Note: the PDK is modified. The flow below ran on IHP SG13G2 with a modified .lib file, in which the cells' delays, pin capacitances and power were randomly rescaled. The results are therefore not those of the original IHP SG13G2. The other PDK files (.lef, .gds, wire RC) are unchanged.

===== config.mk =====
export PLATFORM = ihp-sg13g2
export DESIGN_NAME = lcd_spi_rx
export DESIGN_NICKNAME = d
export VERILOG_FILES = /design/src/rtl/lcd_pkg.sv /design/src/rtl/lcd_spi_deser.sv /design/src/rtl/lcd_spi_rx.sv
export SDC_FILE = /design/constraint.sdc
export NUM_CORES = 1
export LEC_CHECK = 0
export BUFFER_PORTS_ARGS = -buffer_cell sg13g2_buf_2
export CELL_PAD_IN_SITES_DETAIL_PLACEMENT = 0
export CELL_PAD_IN_SITES_GLOBAL_PLACEMENT = 1
export CORE_MARGIN = 22
export CORE_UTILIZATION = 24
export CTS_CLUSTER_DIAMETER = 150
export CTS_CLUSTER_SIZE = 5
export DETAILED_ROUTE_END_ITERATION = 8
export HOLD_SLACK_MARGIN = 0.1
export LIB_FILES = /design/modified/sg13g2_stdcell_typ_1p20V_25C.lib
export PLACE_DENSITY_LB_ADDON = 0.1
export REMOVE_ABC_BUFFERS = 1
export SETUP_SLACK_MARGIN = 0.15
export SLEW_MARGIN = 40
export SYNTH_ARGS = -nofsm -noshare
export SYNTH_HDL_FRONTEND = slang
export SYNTH_SLANG_ARGS = --single-unit

===== constraint.sdc =====
create_clock -name clk -period 1.4 [get_ports clk]
set_input_delay 0.14 -clock clk [delete_from_list [all_inputs] [get_ports clk]]
set_output_delay 0.14 -clock clk [all_outputs]
set_load 0.01 [all_outputs]

===== src/rtl/lcd_pkg.sv =====
// lcd_pkg: constants and types shared by the LCD SPI receiver and the
// transmit driver.
//   OP_*       : command opcodes for window setup and memory write
//   DEF_*_MAX  : default last column / row index of the panel
//   rx_state_e : command decoder states
`timescale 1ns/1ps
package lcd_pkg;

  localparam logic [7:0] OP_CASET = 8'h2A;
  localparam logic [7:0] OP_RASET = 8'h2B;
  localparam logic [7:0] OP_RAMWR = 8'h2C;

  localparam int DEF_X_MAX = 127;
  localparam int DEF_Y_MAX = 159;

  typedef enum logic [2:0] {
    ST_IDLE,
    ST_CASET,
    ST_RASET,
    ST_RAMWR,
    ST_SKIP
  } rx_state_e;

  // Decoder state entered on reception of a command byte.
  function automatic rx_state_e opcode_state(input logic [7:0] op);
    case (op)
      OP_CASET: return ST_CASET;
      OP_RASET: return ST_RASET;
      OP_RAMWR: return ST_RAMWR;
      default:  return ST_SKIP;
    endcase
  endfunction

endpackage


===== src/rtl/lcd_spi_deser.sv =====
// lcd_spi_deser: synchronizes the SPI lines into clk and assembles bytes.
//   clk, reset          : system clock, synchronous active-high reset
//   oled_cs/clk/mosi/dc : asynchronous SPI lines (mode 0, MSB first)
//   rx_byte, rx_dc      : completed byte and its D/C classification
//   byte_valid          : one-cycle strobe when rx_byte/rx_dc are new
`timescale 1ns/1ps
module lcd_spi_deser (
  input  logic       clk,
  input  logic       reset,
  input  logic       oled_cs,
  input  logic       oled_clk,
  input  logic       oled_mosi,
  input  logic       oled_dc,
  output logic [7:0] rx_byte,
  output logic       rx_dc,
  output logic       byte_valid
);

  // Bit order within the synchronizer vectors: {cs, sclk, mosi, dc}.
  localparam logic [3:0] SYNC_IDLE = 4'b1000;

  logic [3:0] meta_q,  meta_d;
  logic [3:0] sync_q,  sync_d;
  logic       sclk_prev_q, sclk_prev_d;
  logic [2:0] bit_cnt_q, bit_cnt_d;
  logic [6:0] shift_q, shift_d;
  logic [7:0] byte_q, byte_d;
  logic       dc_q, dc_d;
  logic       valid_q, valid_d;

  logic cs_s, sclk_s, mosi_s, dc_s, sclk_rise;

  always_ff @(posedge clk) begin
    if (reset) begin
      meta_q      <= SYNC_IDLE;
      sync_q      <= SYNC_IDLE;
      sclk_prev_q <= 1'b0;
      bit_cnt_q   <= '0;
      shift_q     <= '0;
      byte_q      <= '0;
      dc_q        <= 1'b0;
      valid_q     <= 1'b0;
    end else begin
      meta_q      <= meta_d;
      sync_q      <= sync_d;
      sclk_prev_q <= sclk_prev_d;
      bit_cnt_q   <= bit_cnt_d;
      shift_q     <= shift_d;
      byte_q      <= byte_d;
      dc_q        <= dc_d;
      valid_q     <= valid_d;
    end
  end

  always_comb begin
    meta_d      = {oled_cs, oled_clk, oled_mosi, oled_dc};
    sync_d      = meta_q;
    {cs_s, sclk_s, mosi_s, dc_s} = sync_q;
    sclk_prev_d = sclk_s;
    sclk_rise   = sclk_s & ~sclk_prev_q;
    bit_cnt_d   = bit_cnt_q;
    shift_d     = shift_q;
    byte_d      = byte_q;
    dc_d        = dc_q;
    valid_d     = 1'b0;

    if (cs_s) begin
      bit_cnt_d = '0;
    end else if (sclk_rise) begin
      shift_d   = {shift_q[5:0], mosi_s};
      bit_cnt_d = bit_cnt_q + 3'd1;
      if (bit_cnt_q == 3'd7) begin
        byte_d  = {shift_q, mosi_s};
        dc_d    = dc_s;
        valid_d = 1'b1;
      end
    end
  end

  assign rx_byte    = byte_q;
  assign rx_dc      = dc_q;
  assign byte_valid = valid_q;

endmodule


===== src/rtl/lcd_spi_rx.sv =====
// lcd_spi_rx: decodes the LCD command stream and reports pixel writes.
//   clk, reset          : system clock, synchronous active-high reset
//   oled_cs/clk/mosi/dc : SPI lines from the LCD driver (asynchronous)
//   pix_valid           : one-cycle strobe, pixel written at (pix_x, pix_y)
//   pix_x, pix_y        : pixel address
//   pix_color           : RGB565 pixel data
//   cmd_valid, cmd_code : one-cycle strobe and opcode for each command byte
`timescale 1ns/1ps
module lcd_spi_rx
  import lcd_pkg::*;
#(
  parameter int C_color_bits = 16,
  parameter int C_x_max      = DEF_X_MAX,
  parameter int C_y_max      = DEF_Y_MAX
) (
  input  logic                    clk,
  input  logic                    reset,
  input  logic                    oled_cs,
  input  logic                    oled_clk,
  input  logic                    oled_mosi,
  input  logic                    oled_dc,
  output logic                    pix_valid,
  output logic [6:0]              pix_x,
  output logic [7:0]              pix_y,
  output logic [C_color_bits-1:0] pix_color,
  output logic                    cmd_valid,
  output logic [7:0]              cmd_code
);

  localparam logic [6:0] X_MAX = 7'(C_x_max);
  localparam logic [7:0] Y_MAX = 8'(C_y_max);

  logic [7:0] rx_byte;
  logic       rx_dc;
  logic       byte_valid;

  lcd_spi_deser u_deser (
    .clk        (clk),
    .reset      (reset),
    .oled_cs    (oled_cs),
    .oled_clk   (oled_clk),
    .oled_mosi  (oled_mosi),
    .oled_dc    (oled_dc),
    .rx_byte    (rx_byte),
    .rx_dc      (rx_dc),
    .byte_valid (byte_valid)
  );

  rx_state_e state_q, state_d;

  logic [1:0]              idx_q, idx_d;
  logic [7:0]              start_lo_q, start_lo_d;
  logic [6:0]              xs_q, xs_d, xe_q, xe_d;
  logic [7:0]              ys_q, ys_d, ye_q, ye_d;
  logic [6:0]              cur_x_q, cur_x_d;
  logic [7:0]              cur_y_q, cur_y_d;
  logic                    hi_pending_q, hi_pending_d;
  logic [7:0]              color_hi_q, color_hi_d;
  logic                    pix_valid_q, pix_valid_d;
  logic [6:0]              pix_x_q, pix_x_d;
  logic [7:0]              pix_y_q, pix_y_d;
  logic [C_color_bits-1:0] pix_color_q, pix_color_d;
  logic                    cmd_valid_q, cmd_valid_d;
  logic [7:0]              cmd_code_q, cmd_code_d;

  logic       cmd_byte, data_byte, param_last;
  logic [6:0] new_xs, new_xe;
  logic [7:0] new_ys, new_ye;

  assign cmd_byte   = byte_valid & ~rx_dc;
  assign data_byte  = byte_valid &  rx_dc;
  assign param_last = (idx_q == 2'd3);

  // State register (FSM and datapath)
  always_ff @(posedge clk) begin
    if (reset) begin
      state_q      <= ST_IDLE;
      idx_q        <= '0;
      start_lo_q   <= '0;
      xs_q         <= '0;
      xe_q         <= X_MAX;
      ys_q         <= '0;
      ye_q         <= Y_MAX;
      cur_x_q      <= '0;
      cur_y_q      <= '0;
      hi_pending_q <= 1'b0;
      color_hi_q   <= '0;
      pix_valid_q  <= 1'b0;
      pix_x_q      <= '0;
      pix_y_q      <= '0;
      pix_color_q  <= '0;
      cmd_valid_q  <= 1'b0;
      cmd_code_q   <= '0;
    end else begin
      state_q      <= state_d;
      idx_q        <= idx_d;
      start_lo_q   <= start_lo_d;
      xs_q         <= xs_d;
      xe_q         <= xe_d;
      ys_q         <= ys_d;
      ye_q         <= ye_d;
      cur_x_q      <= cur_x_d;
      cur_y_q      <= cur_y_d;
      hi_pending_q <= hi_pending_d;
      color_hi_q   <= color_hi_d;
      pix_valid_q  <= pix_valid_d;
      pix_x_q      <= pix_x_d;
      pix_y_q      <= pix_y_d;
      pix_color_q  <= pix_color_d;
      cmd_valid_q  <= cmd_valid_d;
      cmd_code_q   <= cmd_code_d;
    end
  end

  // Next-state logic
  always_comb begin
    state_d = state_q;
    if (cmd_byte) begin
      state_d = opcode_state(rx_byte);
    end else if (data_byte && (state_q == ST_CASET || state_q == ST_RASET) && param_last) begin
      state_d = ST_SKIP;
    end
  end

  // Window bounds from the completing parameter byte; end is clamped to start.
  always_comb begin
    new_xs = start_lo_q[6:0];
    new_xe = (rx_byte[6:0] < new_xs) ? new_xs : rx_byte[6:0];
    new_ys = start_lo_q;
    new_ye = (rx_byte < new_ys) ? new_ys : rx_byte;
  end

  // Output and datapath logic
  always_comb begin
    idx_d        = idx_q;
    start_lo_d   = start_lo_q;
    xs_d         = xs_q;
    xe_d         = xe_q;
    ys_d         = ys_q;
    ye_d         = ye_q;
    cur_x_d      = cur_x_q;
    cur_y_d      = cur_y_q;
    hi_pending_d = hi_pending_q;
    color_hi_d   = color_hi_q;
    pix_valid_d  = 1'b0;
    pix_x_d      = pix_x_q;
    pix_y_d      = pix_y_q;
    pix_color_d  = pix_color_q;
    cmd_valid_d  = 1'b0;
    cmd_code_d   = cmd_code_q;

    if (cmd_byte) begin
      cmd_valid_d  = 1'b1;
      cmd_code_d   = rx_byte;
      idx_d        = '0;
      hi_pending_d = 1'b0;
      if (rx_byte == OP_RAMWR) begin
        cur_x_d = xs_q;
        cur_y_d = ys_q;
      end
    end else if (data_byte) begin
      case (state_q)
        ST_CASET, ST_RASET: begin
          idx_d = idx_q + 2'd1;
          if (idx_q == 2'd1) start_lo_d = rx_byte;
          if (param_last) begin
            if (state_q == ST_CASET) begin
              xs_d    = new_xs;
              xe_d    = new_xe;
              cur_x_d = new_xs;
              cur_y_d = ys_q;
            end else begin
              ys_d    = new_ys;
              ye_d    = new_ye;
              cur_x_d = xs_q;
              cur_y_d = new_ys;
            end
          end
        end
        ST_RAMWR: begin
          if (!hi_pending_q) begin
            color_hi_d   = rx_byte;
            hi_pending_d = 1'b1;
          end else begin
            hi_pending_d = 1'b0;
            pix_valid_d  = 1'b1;
            pix_x_d      = cur_x_q;
            pix_y_d      = cur_y_q;
            pix_color_d  = C_color_bits'({color_hi_q, rx_byte});
            if (cur_x_q == xe_q) begin
              cur_x_d = xs_q;
              cur_y_d = (cur_y_q == ye_q) ? ys_q : cur_y_q + 8'd1;
            end else begin
              cur_x_d = cur_x_q + 7'd1;
            end
          end
        end
        default: ;
      endcase
    end
  end

  assign pix_valid = pix_valid_q;
  assign pix_x     = pix_x_q;
  assign pix_y     = pix_y_q;
  assign pix_color = pix_color_q;
  assign cmd_valid = cmd_valid_q;
  assign cmd_code  = cmd_code_q;

endmodule


===== ihp-sg13g2_excerpts/config.mk =====
# Excerpt of ihp-sg13g2/config.mk
# The design's config.mk overrides what is set with ?=.
export DONT_USE_CELLS += \
sg13g2_lgcp_1 \
sg13g2_sighold \
sg13g2_slgcp_1 \
sg13g2_dfrbp_2
export IO_PLACER_V ?= Metal2
export IO_PLACER_H ?= Metal3
export CORE_MARGIN ?= 17.5
export PLACE_DENSITY ?= 0.65
export MIN_ROUTING_LAYER    ?= Metal2
export MAX_ROUTING_LAYER    ?= Metal5

===== ihp-sg13g2_excerpts/tech.lef =====
# Excerpt of ihp-sg13g2/lef/sg13g2_tech.lef
LAYER Metal2
  TYPE ROUTING ;
  DIRECTION VERTICAL ;
  PITCH 0.48 ;
  WIDTH 0.20 ;
END Metal2
LAYER Metal3
  TYPE ROUTING ;
  DIRECTION HORIZONTAL ;
  PITCH 0.42 ;
  WIDTH 0.20 ;
END Metal3
LAYER Metal4
  TYPE ROUTING ;
  DIRECTION VERTICAL ;
  PITCH 0.48 ;
  WIDTH 0.20 ;
END Metal4
LAYER Metal5
  TYPE ROUTING ;
  DIRECTION HORIZONTAL ;
  PITCH 0.42 ;
  WIDTH 0.20 ;
END Metal5
# Excerpt of ihp-sg13g2/lef/sg13g2_stdcell.lef
SITE CoreSite
  CLASS CORE ;
  SIZE 0.48 BY 3.78 ;
END CoreSite

===== ihp-sg13g2_excerpts/setRC.tcl =====
# Excerpt of ihp-sg13g2/setRC.tcl
# Resistance in kohm and capacitance in pF, per um of wire. Final timing uses extracted values instead.
set_layer_rc -layer Metal2 -resistance 2.53519E-03 -capacitance 1.69121E-04
set_layer_rc -layer Metal3 -resistance 1.54329E-03 -capacitance 1.82832E-04
set_layer_rc -layer Metal4 -resistance 6.31424E-04 -capacitance 1.66454E-04
set_layer_rc -layer Metal5 -resistance 6.84051E-04 -capacitance 8.57431E-05
set_wire_rc -signal -resistance 2.07259E-03 -capacitance 1.73072E-04
set_wire_rc -clock -resistance 2.48603E-03 -capacitance 1.44812E-04

===== ihp-sg13g2_excerpts/modified/cells.lib =====
/* modified .lib (not the original values) */
/* Excerpt of the modified library that the flow read. It holds, for a selection of cell families,
   the type with the most total area after synthesis of run 1. It also covers part of the worst
   setup path after synthesis of run 1. Delay tables are given for some arcs of that path, cut to
   the rows and columns near its slews and loads. Where several tables fit an arc's edges, the
   slowest sets its delay; tables that set no delay on this path are left out. The other tables are
   samples, cut to their first index points. Other cells, attributes and tables are omitted. */
/* /design/modified/sg13g2_stdcell_typ_1p20V_25C.lib (modified) */
library (sg13g2_stdcell_typ_1p20V_25C) {
  delay_model : table_lookup;
  capacitive_load_unit (1,pf);
  leakage_power_unit : "1pW";
  time_unit : "1ns";
  voltage_unit : "1V";
  nom_voltage : 1.2;
  power_lut_template (POWER_7x7ds1) {
    variable_1 : input_transition_time;
    variable_2 : total_output_net_capacitance;
  }
  lu_table_template (TIMING_DELAY_7x7ds1) {
    variable_1 : input_net_transition;
    variable_2 : total_output_net_capacitance;
  }
  power_lut_template (passive_POWER_7x1ds1) {
    variable_1 : input_transition_time;
  }
  cell (sg13g2_a21oi_1) {
    area : 9.072;
    cell_leakage_power : 76.6996;
    pin (Y) {
      direction : "output";
      function : "!((A1*A2)+B1)";
      internal_power () {
        related_pin : "B1";
        rise_power (POWER_7x7ds1) {
          index_1 ("0.0186, 0.0966");
          index_2 ("0.001, 0.0234, 0.039");
          values ( \
            "0.00123468, 0.00148102, 0.0014583", \
            "0.00120195, 0.00134401, 0.00137045" \
          );
        }
      }
    }
    pin (A1) {
      direction : "input";
      capacitance : 0.00322489;
    }
    pin (A2) {
      direction : "input";
      capacitance : 0.00326295;
    }
    pin (B1) {
      direction : "input";
      capacitance : 0.00307977;
    }
  }
  cell (sg13g2_a21oi_2) {
    area : 14.5152;
    pin (Y) {
      direction : "output";
      function : "!((A1*A2)+B1)";
      timing () {
        related_pin : "A2";
        timing_sense : negative_unate;
        timing_type : combinational;
        cell_rise (TIMING_DELAY_7x7ds1) {
          index_1 ("0.0186, 0.0966");
          index_2 ("0.001, 0.0468, 0.078");
          values ( \
            "0.0474257, 0.172722, 0.256729", \
            "0.0730502, 0.203536, 0.287661" \
          );
        }
      }
    }
    pin (A1) {
      direction : "input";
      capacitance : 0.00621995;
    }
    pin (A2) {
      direction : "input";
      capacitance : 0.0065059;
    }
    pin (B1) {
      direction : "input";
      capacitance : 0.00603492;
    }
  }
  cell (sg13g2_and2_1) {
    area : 9.072;
    cell_leakage_power : 152.747;
    pin (X) {
      direction : "output";
      function : "(A*B)";
      timing () {
        related_pin : "A";
        timing_sense : positive_unate;
        timing_type : combinational;
        cell_rise (TIMING_DELAY_7x7ds1) {
          index_1 ("0.0186, 0.0966");
          index_2 ("0.001, 0.0234, 0.039");
          values ( \
            "0.0417674, 0.0851017, 0.112635", \
            "0.0620469, 0.105994, 0.133479" \
          );
        }
      }
    }
    pin (A) {
      direction : "input";
      capacitance : 0.00305107;
    }
    pin (B) {
      direction : "input";
      capacitance : 0.00304334;
    }
  }
  cell (sg13g2_buf_1) {
    area : 7.2576;
    cell_leakage_power : 118.039;
    pin (X) {
      direction : "output";
      function : "A";
    }
    pin (A) {
      direction : "input";
      capacitance : 0.00264817;
    }
  }
  cell (sg13g2_buf_16) {
    area : 45.36;
    pin (X) {
      direction : "output";
      function : "A";
      timing () {
        related_pin : "A";
        timing_sense : positive_unate;
        timing_type : combinational;
        cell_fall (TIMING_DELAY_7x7ds1) {
          index_1 ("0.0186, 0.0966");
          index_2 ("0.001, 0.3744, 0.624");
          values ( \
            "0.0328239, 0.0673712, 0.0859622", \
            "0.0520816, 0.0873018, 0.105847" \
          );
        }
      }
    }
    pin (A) {
      direction : "input";
      capacitance : 0.0199484;
    }
  }
  cell (sg13g2_dfrbpq_1) {
    area : 48.9888;
    cell_leakage_power : 536.042;
    pin (Q) {
      direction : "output";
      function : "IQ";
      timing () {
        related_pin : "CLK";
        timing_sense : non_unate;
        timing_type : rising_edge;
        cell_fall (TIMING_DELAY_7x7ds1) {
          index_1 ("0.0186, 0.0966");
          index_2 ("0.001, 0.0234");
          values ( \
            "0.0786854, 0.10665", \
            "0.0978659, 0.125895" \
          );
        }
      }
    }
    pin (CLK) {
      direction : "input";
      capacitance : 0.00299125;
      internal_power () {
        rise_power (passive_POWER_7x1ds1) {
          index_1 ("0.0186, 0.0966, 0.174");
          values ( \
            "0.0086165, 0.00831519, 0.00833578" \
          );
        }
      }
    }
    pin (D) {
      direction : "input";
      capacitance : 0.00153319;
    }
    pin (RESET_B) {
      direction : "input";
      capacitance : 0.00549359;
    }
    ff (IQ,IQN) {
      clear : "RESET_B'";
      clocked_on : "CLK";
      next_state : "D";
    }
  }
  cell (sg13g2_inv_1) {
    area : 5.4432;
    cell_leakage_power : 72.4537;
    pin (Y) {
      direction : "output";
      function : "!(A)";
      timing () {
        related_pin : "A";
        timing_sense : negative_unate;
        timing_type : combinational;
        cell_rise (TIMING_DELAY_7x7ds1) {
          index_1 ("0.0186, 0.0966");
          index_2 ("0.001, 0.0234, 0.039");
          values ( \
            "0.0106936, 0.0441464, 0.0666312", \
            "0.0207134, 0.0662371, 0.0896178" \
          );
        }
      }
    }
    pin (A) {
      direction : "input";
      capacitance : 0.00298215;
    }
  }
  cell (sg13g2_mux2_1) {
    area : 18.144;
    cell_leakage_power : 152.73;
    pin (X) {
      direction : "output";
      function : "(!S*A0)+(S*A1)";
      timing () {
        related_pin : "A0";
        timing_sense : positive_unate;
        timing_type : combinational;
        cell_rise (TIMING_DELAY_7x7ds1) {
          index_1 ("0.0186, 0.0966");
          index_2 ("0.001, 0.0234, 0.039");
          values ( \
            "0.0567666, 0.107509, 0.139404", \
            "0.0822841, 0.133266, 0.16523" \
          );
        }
      }
    }
    pin (A0) {
      direction : "input";
      capacitance : 0.00230786;
    }
    pin (A1) {
      direction : "input";
      capacitance : 0.00239423;
    }
    pin (S) {
      direction : "input";
      capacitance : 0.00419176;
    }
  }
  cell (sg13g2_nand2_1) {
    area : 7.2576;
    cell_leakage_power : 85.3079;
    pin (Y) {
      direction : "output";
      function : "!(A*B)";
      timing () {
        related_pin : "B";
        timing_sense : negative_unate;
        timing_type : combinational;
        cell_fall (TIMING_DELAY_7x7ds1) {
          index_1 ("0.0966, 0.174");
          index_2 ("0.001, 0.0234, 0.039");
          values ( \
            "0.0399952, 0.11059, 0.153784", \
            "0.0495607, 0.131561, 0.176881" \
          );
        }
      }
      internal_power () {
        related_pin : "B";
        rise_power (POWER_7x7ds1) {
          index_1 ("0.0186, 0.0966");
          index_2 ("0.001, 0.0234");
          values ( \
            "0.00117007, 0.00125857", \
            "0.00107857, 0.00117692" \
          );
        }
      }
    }
    pin (A) {
      direction : "input";
      capacitance : 0.00236646;
    }
    pin (B) {
      direction : "input";
      capacitance : 0.00244206;
    }
  }
  cell (sg13g2_nor3_1) {
    area : 9.072;
    cell_leakage_power : 65.608;
    pin (Y) {
      direction : "output";
      function : "!(A+B+C)";
    }
    pin (A) {
      direction : "input";
      capacitance : 0.00355296;
    }
    pin (B) {
      direction : "input";
      capacitance : 0.00356627;
    }
    pin (C) {
      direction : "input";
      capacitance : 0.00342054;
    }
  }
  cell (sg13g2_nor4_2) {
    area : 21.7728;
    pin (Y) {
      direction : "output";
      function : "!(A+B+C+D)";
      timing () {
        related_pin : "B";
        timing_sense : negative_unate;
        timing_type : combinational;
        cell_rise (TIMING_DELAY_7x7ds1) {
          index_1 ("0.0186, 0.0966");
          index_2 ("0.001, 0.0468");
          values ( \
            "0.054265, 0.194417", \
            "0.0672037, 0.208033" \
          );
        }
      }
    }
    pin (A) {
      direction : "input";
      capacitance : 0.00679548;
    }
    pin (B) {
      direction : "input";
      capacitance : 0.00674625;
    }
    pin (C) {
      direction : "input";
      capacitance : 0.00669303;
    }
    pin (D) {
      direction : "input";
      capacitance : 0.00653008;
    }
  }
  cell (sg13g2_o21ai_1) {
    area : 9.072;
    cell_leakage_power : 97.5128;
    pin (Y) {
      direction : "output";
      function : "!((A1+A2)*B1)";
      timing () {
        related_pin : "A2";
        timing_sense : negative_unate;
        timing_type : combinational;
        cell_rise (TIMING_DELAY_7x7ds1) {
          index_1 ("0.0186, 0.0966");
          index_2 ("0.001, 0.0234, 0.039");
          values ( \
            "0.0532203, 0.196891, 0.2946", \
            "0.0799866, 0.229313, 0.327342" \
          );
        }
      }
    }
    pin (A1) {
      direction : "input";
      capacitance : 0.00310183;
    }
    pin (A2) {
      direction : "input";
      capacitance : 0.00307335;
    }
    pin (B1) {
      direction : "input";
      capacitance : 0.00295286;
    }
  }
  cell (sg13g2_or2_1) {
    area : 9.072;
    cell_leakage_power : 110.299;
    pin (X) {
      direction : "output";
      function : "(A+B)";
      timing () {
        related_pin : "A";
        timing_sense : positive_unate;
        timing_type : combinational;
        cell_rise (TIMING_DELAY_7x7ds1) {
          index_1 ("0.0186, 0.0966, 0.174");
          index_2 ("0.001, 0.0234");
          values ( \
            "0.0518574, 0.112554", \
            "0.086048, 0.147226", \
            "0.108097, 0.170075" \
          );
        }
      }
    }
    pin (A) {
      direction : "input";
      capacitance : 0.00209844;
    }
    pin (B) {
      direction : "input";
      capacitance : 0.00195255;
    }
  }
  cell (sg13g2_tiehi) {
    area : 7.2576;
    cell_leakage_power : 53.4208;
    pin (L_HI) {
      direction : "output";
      function : "1";
    }
  }
  cell (sg13g2_xor2_1) {
    area : 14.5152;
    cell_leakage_power : 212.54;
    pin (X) {
      direction : "output";
      function : "(A^B)";
      timing () {
        related_pin : "A";
        timing_sense : positive_unate;
        timing_type : combinational;
        when : "!B";
        cell_fall (TIMING_DELAY_7x7ds1) {
          index_1 ("0.0186, 0.0966");
          index_2 ("0.001, 0.0234, 0.039");
          values ( \
            "0.0727552, 0.123828, 0.153221", \
            "0.0967631, 0.148677, 0.178217" \
          );
        }
      }
    }
    pin (A) {
      direction : "input";
      capacitance : 0.00626234;
    }
    pin (B) {
      direction : "input";
      capacitance : 0.00559781;
    }
  }
}

(results with the modified .lib)
Cells and area after synthesis of run 1, for the excerpt's cell types
cells by type
  cell              number  area of all instances (µm²)
  dfrbpq_1          137     6711.5
  nand2_1           185     1342.7
  a21oi_1           108     979.8
  buf_1             58      420.9
  nor3_1            34      308.4
  xor2_1            21      304.8
  o21ai_1           32      290.3
  or2_1             12      108.9
  mux2_1            5       90.7
  inv_1             15      81.6
  nor4_2            3       65.3
  and2_1            5       45.4
  buf_16            1       45.4
  a21oi_2           3       43.5
  tiehi             1       7.3
  other types (19)  202     2017.3
  total             822     12863.8

Cell delays on the worst setup path before layout of run 1
OpenSTA, ideal clock, no wires.

launch
  kind = register to register
  launch clock arrival = 0.0000 ns

arcs
  cell      arc       edge in and out  input transition (ns)  fanout  output load (pF)  cell delay (ns)  output arrival (ns)
  dfrbpq_1  CLK to Q  rise to fall     0.0000                 1       0.0196            0.0973           0.0973
  buf_16    A to X    fall to fall     0.0346                 8       0.0233            0.0388           0.1362
  xor2_1    A to X    fall to fall     0.0109                 1       0.0068            0.0835           0.2197
  nor4_2    B to Y    fall to rise     0.0498                 3       0.0113            0.0910           0.3107
  nand2_2   B to Y    rise to fall     0.0803                 7       0.0185            0.0632           0.3739
  o21ai_1   A2 to Y   fall to rise     0.0476                 5       0.0156            0.1582           0.5321
  nand2_1   B to Y    rise to fall     0.1717                 1       0.0030            0.0564           0.5885
  a21o_1    A2 to X   fall to fall     0.0321                 1       0.0064            0.1131           0.7016
  a21oi_2   A2 to Y   fall to rise     0.0348                 1       0.0015            0.0542           0.7558

at the end point
  arrival time = 0.7558 ns
  required time = 1.3383 ns
  setup slack = 0.5825 ns

(results with the modified .lib)
==> reports/results.tsv, run 1 <==
metric	value	unit
Setup CP Type	reg -> reg	
Setup crit start kind	flop	
Hold Crit Class	reg -> reg	
die area	75900	µm²
Critical Path RT	1540	ps
chip width	276	µm
Metal4 WL	350	µm
Mapped Cells	822	
P_int	7010	µW
Nets	1064	
critical path's slowest cell	nand2b_1	
crit-path max cell delay	190	ps
Switch Pwr	1770	µW
RSZ-0062 raised after global routing	false	
VDD IR max	11.4	mV
Total GRT Usage	5.63	%
Final min period	1030	ps
Vert. Die Dim	276	µm
Final Hold Fails	0	
Initial Util	24.1	%
failing checks	fanout limit	
first-pass GRT wire length	47800	µm
fmax	0.972	GHz
# rows	61	
count of state elements after synthesis	137	
Core ar.	53300	µm²
Clock transition at path regs	10	ps
n_diodes	0	
cell family with most CP delay	compound AO/OA/AOI/OAI gates	
final setup fails	0	
Distinct cells, synth	34	
largest net degree at the start of global routing	17	
DP HPWL	23800	µm
Reg power frac	46.9	%
cell area power density	554	nW/µm²
fin crit share	73.5	%
synth cell count leaders	nand2_1 (185), dfrbpq_1 (137), a21oi_1 (108)	
number of detailed-route iterations in the first pass	4	
total of max-cap violations	0	
# placed instances	999	
number of I/O port buffers	46	
max-fanout violation count	1	
synthesized area per cell	15.6	µm²
total number of vias	5982	
CTS Buffer Depth	3	
mux cell area share after synthesis	0.705	%
Metal3 WL post-DR	14700	µm
Netlist Area Pre-Place	12900	µm²
switching share of power	20.2	%
Multi-input gate area	5470	µm²
post-synthesis simple-gate area fraction	25.0	%
H-tree depth	5	
xor and xnor area share after synthesis	3.27	%
clock latency on the worst-skew pair	200	ps
most frequent CP cell	buf_1	
I/O pins	47	
Register Area	6710	µm²
WL final	31900	µm
status	complete, but fails checks	
post-synthesis compound-gate area fraction	13.6	%
CP bufs+invs	2	
non-filler cells, final	1065	
grt total ovfl	0	
Worst setup EP type	flop	
skew final	22.5	ps
Synth Flop Type	dfrbpq_1	
# Taps	0	
CTS root buf	buf_8	
post-route ant nets	0	
Synth area leader	dfrbpq_1	
Leak	2.22	µW
drt wl/cell	30.0	µm
Area growth syn-to-layout	23.3	%
synth top area cells	dfrbpq_1 (52%), nand2_1 (10%), a21oi_1 (7.6%)	
Via density	5.62	
sequential element share of the synthesized area	52.2	%
crit-path cells	buf_1 -> nand3_1 -> o21ai_1 -> a22oi_1 -> nand2b_1 -> buf_1 -> a21o_1 -> a21oi_1	
logic gate share of total power	1.3	%
TritonCTS buffer count	49	
CTS tree	done	
post-route setup TNS	0	ps
Final Max Tran Viols	0	
vias in the first global route	6329	
share of cells above drive strength 1	11.3	%
initial DRC count	189	
largest family of logic cells by synthesized area	simple AND/OR/NAND/NOR gates	
share of Yosys cell area claimed by the top area cell type	52.2	%
Yosys warning count	1	
CP max FO	8	
fillcell total	3680	
worst-margin pin slew	313	ps
initial antenna violation count	0	
Clk pwr share	51.8	%
dominant cell by count in the synthesized netlist	nand2_1	
Slew headroom	87.5	%
Final Wtd Congestion	0.490	
WP data arrival	1170	ps
Metal2 Wirelength	16800	µm
# resized after CTS	0	
CTS Sinks	137	
drt drc	0	
-- through the flow --
step	hold WS, ps	setup slack [ps]	util (%)	total power, µW	area [µm²]
floorplan	122	362	-	4180	13300
global placement	124	236	26.6	4250	14200
detailed placement	124	249	26.6	4250	14200
CTS	126	242	29.7	8900	15800
global route	129	291	29.7	9120	15900
finish	126	371	29.7	8780	15900
-- cells by family (layout without fill, tap and decap cells) --
kind of cell / after synthesis / count (layout)
buffers and inverters: 88 / 195
muxes: 5 / 5
xor gates and xnor gates: 29 / 29
DFF: 137 / 137
AOI/OAI and AO/OA: 176 / 176
and+or+nand+nor: 386 / 386
other: 1 / 137
-- power by group through the flow --
stage	Sequential [µW]	Clock [µW]	Combinational (µW)
5_1_grt	4120	4870	139
3_3_place_gp	4140	0	113
6_report	4120	4550	118
2_1_floorplan	4130	0	49.3
3_5_place_dp	4140	0	112
4_1_cts	4120	4670	118
-- per-layer routing --
metal,GRT usage (%),vias to the layer above,part of all wire (%)
Metal5,0,-,0.025
Metal4,0,4,1.1
Metal3,9.41,63,46
Metal2,13.5,2694,53
Metal1,-,3221,-
-- cell type report --
type | instances | area share [%]
timing repair buffer | 122 | 6.42
tie | 137 | 6.27
inverter | 15 | 0.515
sequential | 137 | 42.3
multi-input combinational | 596 | 34.5
clock buffer | 58 | 10.0
-- flip-flops by register name, indices dropped and copies added (netlist names), 2 cells and up --
name / flops
u_deser.bit_cnt_q: 3
pix_color: 16
xs_q: 7
idx_q: 2
u_deser.meta_q: 4
xe_q: 7
u_deser.shift_q: 7
pix_x: 7
state_q: 3
color_hi_q: 8
cur_y_q: 8
u_deser.sync_q: 4
cmd_code: 8
cur_x_q: 7
new_ys: 8
u_deser.rx_byte: 8
ys_q: 8
pix_y: 8
ye_q: 8
-- cells in the final DEF (no fill, tap or decap), types with 4 or more instances in the layout --
cell and n:
inv_1 15, buf_2 58, dlygate4sd3_1 4, tiehi 137
a22oi_1 8, and2_1 5, or2_1 12, nand3_1 35
a21o_1 10, mux2_1 5, xor2_1 21, nor4_1 4
nor3_1 34, o21ai_1 32, buf_8 33, buf_1 68
a221oi_1 15, nand2_1 185, dfrbpq_1 137, nor2b_1 22
xnor2_1 8, nor2_1 39, a21oi_1 108, nand2b_1 29
buf_16 16
-- path summary, 6_finish.rpt --
path                                   startpoint                end  slack (ps)  depth (start not counted)
worst max-delay path                   state_q[1]         cur_x_q[1]         370                          8
worst min-delay path            u_deser.meta_q[1]  u_deser.sync_q[1]         130                          1
worst max register to register         state_q[1]         cur_x_q[1]         370                          8
worst min register to register  u_deser.meta_q[1]  u_deser.sync_q[1]         130                          1
-- timing repair --
item,CTS,global route
endpoints found under the setup margin,0,6
setup buffers,0,4
hold buffers,4,0
hold endpoints to repair,4,0
(Power assumes the default switching activity.)
==> run 2, diff against run 1 <==
clock period = 0.83 ns   (was 1.4 ns; I/O delays follow)
(results with the modified .lib)
==> run 2 against run 1 <==
The flow still finishes with violations (fanout limit). Sequential power up 69%. First-iteration DRC count up 11%. Via count is 9.7% higher. Core utilization is 3.7 points higher. Non-clock buffer count grew 154. Worst hold slack got worse by 3.1 ps. Sequential cell count stayed put. Die area unchanged. Design area grew 12%. Largest cell class unchanged.
==> reports/results.tsv, run 2 (synthesis gave the netlist of run 1 again) <==
metric	value	unit
total number of vias	6562	
Metal3 WL post-DR	15500	µm
post-route setup TNS	0	ps
final setup fails	0	
Leak	2.13	µW
critical path's slowest cell	or2_1	
I/O pins	47	
fmax	1.21	GHz
Initial Util	24.1	%
VDD IR max	19.0	mV
P_int	11800	µW
Tot Pwr	14800	µW
Final min period	829	ps
number of detailed-route iterations in the first pass	4	
Metal2 Wirelength	17000	µm
fin crit share	99.9	%
max FFs per register	16	
Vert. Die Dim	276	µm
cell area power density	833	nW/µm²
commonest non-fill, non-tap cells in the layout	nand2_1 (170), buf_1 (146), tiehi (137)	
Hold Crit Class	reg -> reg	
Via density	5.38	
# Taps	0	
initial antenna violation count	0	
RSZ-0062 raised after global routing	true	
status	complete, but fails checks	
Final Wtd Congestion	0.488	
skew final	21.1	ps
Register Area	6740	µm²
worst hold path stage count	1	
r2r setup slk	1	ps
drt wl/cell	26.9	µm
CP max FO	2	
failing checks	fanout limit	
WL final	32700	µm
initial DRC count	209	
Multi-input gate area	5800	µm²
Metal4 WL	315	µm
Final Hold Fails	0	
Worst setup EP type	flop	
Final Max Tran Viols	0	
first-pass GRT wire length	49400	µm
Nets	1218	
Core ar.	53300	µm²
non-filler cells, final	1219	
worst hold endpoint	u_deser.sync_q[0]	
R2R cell count	9	
Setup CP Type	reg -> reg	
Reg power frac	46.8	%
CTS root buf	buf_8	
most frequent CP cell	a21oi_2	
Clk pwr share	51.8	%
n_diodes	0	
post-route ant nets	0	
CTS Buffer Depth	3	
max-fanout violation count	1	
Slew headroom	92.2	%
WP data arrival	970	ps
leading cell type in the layout, fill and taps excluded	nand2_1	
grt total ovfl	0	
switching share of power	20.3	%
# placed instances	1100	
total of max-cap violations	0	
worst-margin pin slew	195	ps
share of cells above drive strength 1	22.8	%
Total GRT Usage	5.78	%
Switch Pwr	3010	µW
crit-path max cell delay	110	ps
Area growth syn-to-layout	38.5	%
worst r2r src	cur_y_q[0]	
vias in the first global route	6875	
DP HPWL	24400	µm
Worst R2R End	cur_y_q[6]	
largest net degree at the start of global routing	17	
drt drc	0	
Critical Path RT	970	ps
CTS tree	done	
TritonCTS buffer count	49	
CTS Sinks	137	
# rows	61	
clock latency on the worst-skew pair	200	ps
Setup crit start kind	flop	
Clock transition at path regs	10	ps
logic gate share of total power	1.4	%
hold path startpoint	u_deser.meta_q[0]	
fillcell total	3612	
chip width	276	µm
crit-path cells	buf_8 -> and4_1 -> nand3_1 -> buf_1 -> xor2_1 -> a21oi_2 -> a221oi_1 -> or2_1 -> a21oi_2	
number of I/O port buffers	46	
die area	75900	µm²
H-tree depth	5	
==> run 2: power by group through the flow <==
stage | registers (µW) | clock network, µW | logic, µW
after floorplan | 6970 | 0 | 83.1
after global placement | 6970 | 0 | 193
after detailed placement | 6970 | 0 | 191
after CTS | 6950 | 7850 | 204
after global routing | 6950 | 8200 | 248
final | 6950 | 7680 | 214
==> run 2: final cells by class <==
class / instances / share of cell area (%)
Clock buffer: 58 / 8.90
Timing Repair Buffer: 276 / 14.7
Tie cell: 137 / 5.58
Sequential cell: 137 / 37.8
Inverter: 15 / 0.489
Multi-Input combinational cell: 596 / 32.5
==> run 2: stage by stage <==
stage | hold WS, ps | worst slack, ps | util (%) | area, µm²
finish | 123 | 1.10 | 33.4 | 17800
global route | 118 | -71.3 | 33.4 | 17800
CTS | 123 | 15.7 | 32.3 | 17200
detailed placement | 124 | -52.0 | 28.3 | 15100
global placement | 124 | -59.4 | 28.3 | 15100
floorplan | 109 | -208 | - | 13300
==> run 2: routing by layer <==
metal   vias to the layer above  GRT usage, %  share of wire [%]
Metal1                     3521             -                  -
Metal2                     2969          13.6                 52
Metal3                       72          9.89                 47
Metal4                        0             0               0.96
Metal5                        -             0                  0
==> run 2: what timing repair did <==
item,in CTS,in global routing
setup buffers,36,19
resized for setup,58,89
setup endpoints to repair,87,80
endpoints found under the hold margin,9,1
hold buffers,5,1
pin swaps,68,50
==> run 2: how the worst max path moves through the flow <==
| stage | slack [ps] | depth (start not counted) | from | end |
|---|---|---|---|---|
| final | 1 | 9 | cur_y_q[0] | cur_y_q[6] |
| after global routing | -70 | 9 | new_ys[1] | xe_q[4] |
| after CTS | 20 | 8 | cur_y_q[1] | cur_y_q[2] |
| after detailed placement | -50 | 8 | xe_q[6] | cur_y_q[0] |
| after global placement | -60 | 8 | xe_q[6] | cur_y_q[3] |
| after floorplan | -210 | 5 | state_q[2] | pix_color[0] |
==> run 2: critical path, delay by kind of cell (launching register included) <==
family / cells / cell delay (ps)
flip-flops: 1 / 100
buffers and inverters: 2 / 80
AO/OA/AOI/OAI: 3 / 220
XOR/XNOR: 1 / 90
AND/OR/NAND/NOR: 3 / 280
==> run 3, diff against run 2 <==
ABC_AREA = 1   (was unset)
(results with the modified .lib)
==> run 3 against run 2 <==
Critical path type unchanged. Clock power hardly changed. Cell count is 0.33% higher. Highest routed layer unchanged. The run still ends with fanout limit unresolved. Synthesized cell count is 8.8% higher. Clock-buffer cell count stayed put. Register-to-register slack better by 140 ps. Routed wire length is 4.7% lower. Power is 0.13% lower. Area after synthesis is 0.54% higher. Clock skew is 17 ps higher. Sequential share of layout area is 0.98 points higher. Core utilization is 0.97 points lower.
==> reports/results.tsv, run 3 <==
metric	value	unit
leading cell type in the layout, fill and taps excluded	nor2_1	
Via density	5.06	
post-route ant nets	0	
first-pass GRT wire length	47200	µm
Metal4 WL	134	µm
Clock transition at path regs	10	ps
initial antenna violation count	0	
Final Wtd Congestion	0.484	
chip width	276	µm
CTS tree	done	
cell area power density	855	nW/µm²
Slew headroom	94.7	%
grt total ovfl	0	
max-fanout violation count	1	
share of Yosys cell area claimed by the top area cell type	51.9	%
Hold Crit Class	reg -> reg	
Yosys warning count	1	
initial DRC count	169	
Tot Pwr	14800	µW
CP max FO	4	
Initial Util	24.2	%
synthesized area per cell	14.5	µm²
WP data arrival	810	ps
status	complete, but fails checks	
dominant cell by count in the synthesized netlist	nor2_1	
fin area	17300	µm²
fin crit share	83.5	%
WL final	31200	µm
sequential element share of the synthesized area	51.9	%
Nets	1222	
clock latency on the worst-skew pair	210	ps
number of I/O port buffers	46	
commonest non-fill, non-tap cells in the layout	nor2_1 (232), tiehi (137), dfrbpq_1 (125)	
skew final	37.8	ps
Vert. Die Dim	276	µm
share of cells above drive strength 1	22.8	%
DP Area	14600	µm²
I/O pins	47	
count of state elements after synthesis	137	
RSZ-0062 raised after global routing	true	
CTS root buf	buf_8	
# Taps	0	
vias in the first global route	6729	
# rows	61	
number of detailed-route iterations in the first pass	4	
drt wl/cell	25.5	µm
total number of vias	6192	
setup slack at placement	75.7	ps
DP HPWL	23200	µm
fmax	1.44	GHz
Synth Flop Type	dfrbpq_1	
TritonCTS buffer count	49	
die area	76300	µm²
Setup CP Type	reg -> reg	
Setup crit start kind	flop	
Final Hold Fails	0	
post-route setup TNS	0	ps
Area growth syn-to-layout	34.1	%
total of max-cap violations	0	
H-tree depth	5	
VDD IR max	14.8	mV
Final min period	693	ps
Total GRT Usage	5.47	%
CTS Buffer Depth	3	
failing checks	fanout limit	
Distinct cells, synth	27	
Leak	2.15	µW
Synth area leader	dfrbpq_1	
Metal2 Wirelength	16100	µm
worst-margin pin slew	132	ps
Setup WS post-layout	137	ps
CTS Sinks	137	
synth top area cells	dfrbpq_1 (52%), nor2_1 (15%), nor3_1 (7.6%)	
Netlist Area Pre-Place	12900	µm²
Mapped Cells	894	
synth cell count leaders	nor2_1 (264), dfrbpq_1 (137), nor3_1 (109)	
n_diodes	0	
Worst setup EP type	flop	
Final Max Tran Viols	0	
max FFs per register	16	
Core ar.	53500	µm²
Metal3 WL post-DR	15000	µm
Critical Path RT	950	ps
final setup fails	0	
largest net degree at the start of global routing	17	
drt drc	0	
==> run 3: cell count changes after synthesis, moves of 28 or more <==
cell,change
nand2_1,-94
nor2_1,+225
a21oi_1,-70
nor3_1,+75
inv_1,+47
buf_1,-28
==> run 3: final timing paths <==
path / start / to / slack [ps] / cells after the start
min reg2reg: u_deser.meta_q[2] / u_deser.sync_q[2] / 120 / 1
min: u_deser.meta_q[2] / u_deser.sync_q[2] / 120 / 1
max reg2reg: cur_x_q[0] / cur_x_q[6] / 140 / 12
max: cur_x_q[0] / cur_x_q[6] / 140 / 12
==> run 3: routing by layer <==
layer   vias to the layer above  part of all wire, %  GRT usage [%]
Metal1                     3479                    -              -
Metal2                     2688                   52           12.4
Metal3                       25                   48           9.72
Metal4                        0                 0.43              0
Metal5                        -                    0              0
==> run 3: layout make-up <==
cell class | count | area (µm²)
Timing Repair Buffer | 179 | 1840
Multi-Input combinational cell | 645 | 5780
Clock buffer | 58 | 1590
Fill cell | 3651 | 36100
Inverter | 67 | 405
Sequential cell | 137 | 6730
Tie cell | 137 | 994
==> run 3: repair_timing <==
item / CTS / global route
pin swaps: 10 / 32
endpoints found under the setup margin: 46 / 70
hold buffers: 5 / 1
gates cloned: 0 / 0
setup buffers: 11 / 36
hold endpoints to repair: 16 / 1
gates resized for setup: 38 / 125
==> run 3: cell families (layout without fill, tap and decap cells) <==
kind of cell              after synthesis  after routing  synth area share [%]
xor gates and xnor gates               20             20                  2.24
AOI/OAI and AO/OA                      74             74                  5.33
and+or+nand+nor                       551            551                  34.4
buffers and inverters                 111            304                  6.07
DFF                                   137            137                  51.9
other                                   1            137                0.0561
==> run 3: report_power, final <==
part / internal, µW / switching [µW]
clock: 4840 / 2810
sequential: 6950 / 6.01
combinational: 46.6 / 171
==> run 3: worst max-delay path: stages (launching register included) <==
cell and delay (ps):
dfrbpq_1 110, inv_1 50, nor3_2 70, nand2_1 60, nor2_1 70, nand2_1 60
xnor2_1 80, nor2_1 40, nor2b_2 20, nor2_2 30, nor2_2 20, nor2_2 20
nor2_1 10
==> run 3: stage by stage <==
stage,cells,utilization (%),hold slack (ps)
3_5_place_dp,1112,27.3,125
5_1_grt,1223,32.4,101
2_1_floorplan,986,-,109
6_report,1223,32.4,124
3_3_place_gp,1112,27.3,124
4_1_cts,1186,30.8,126
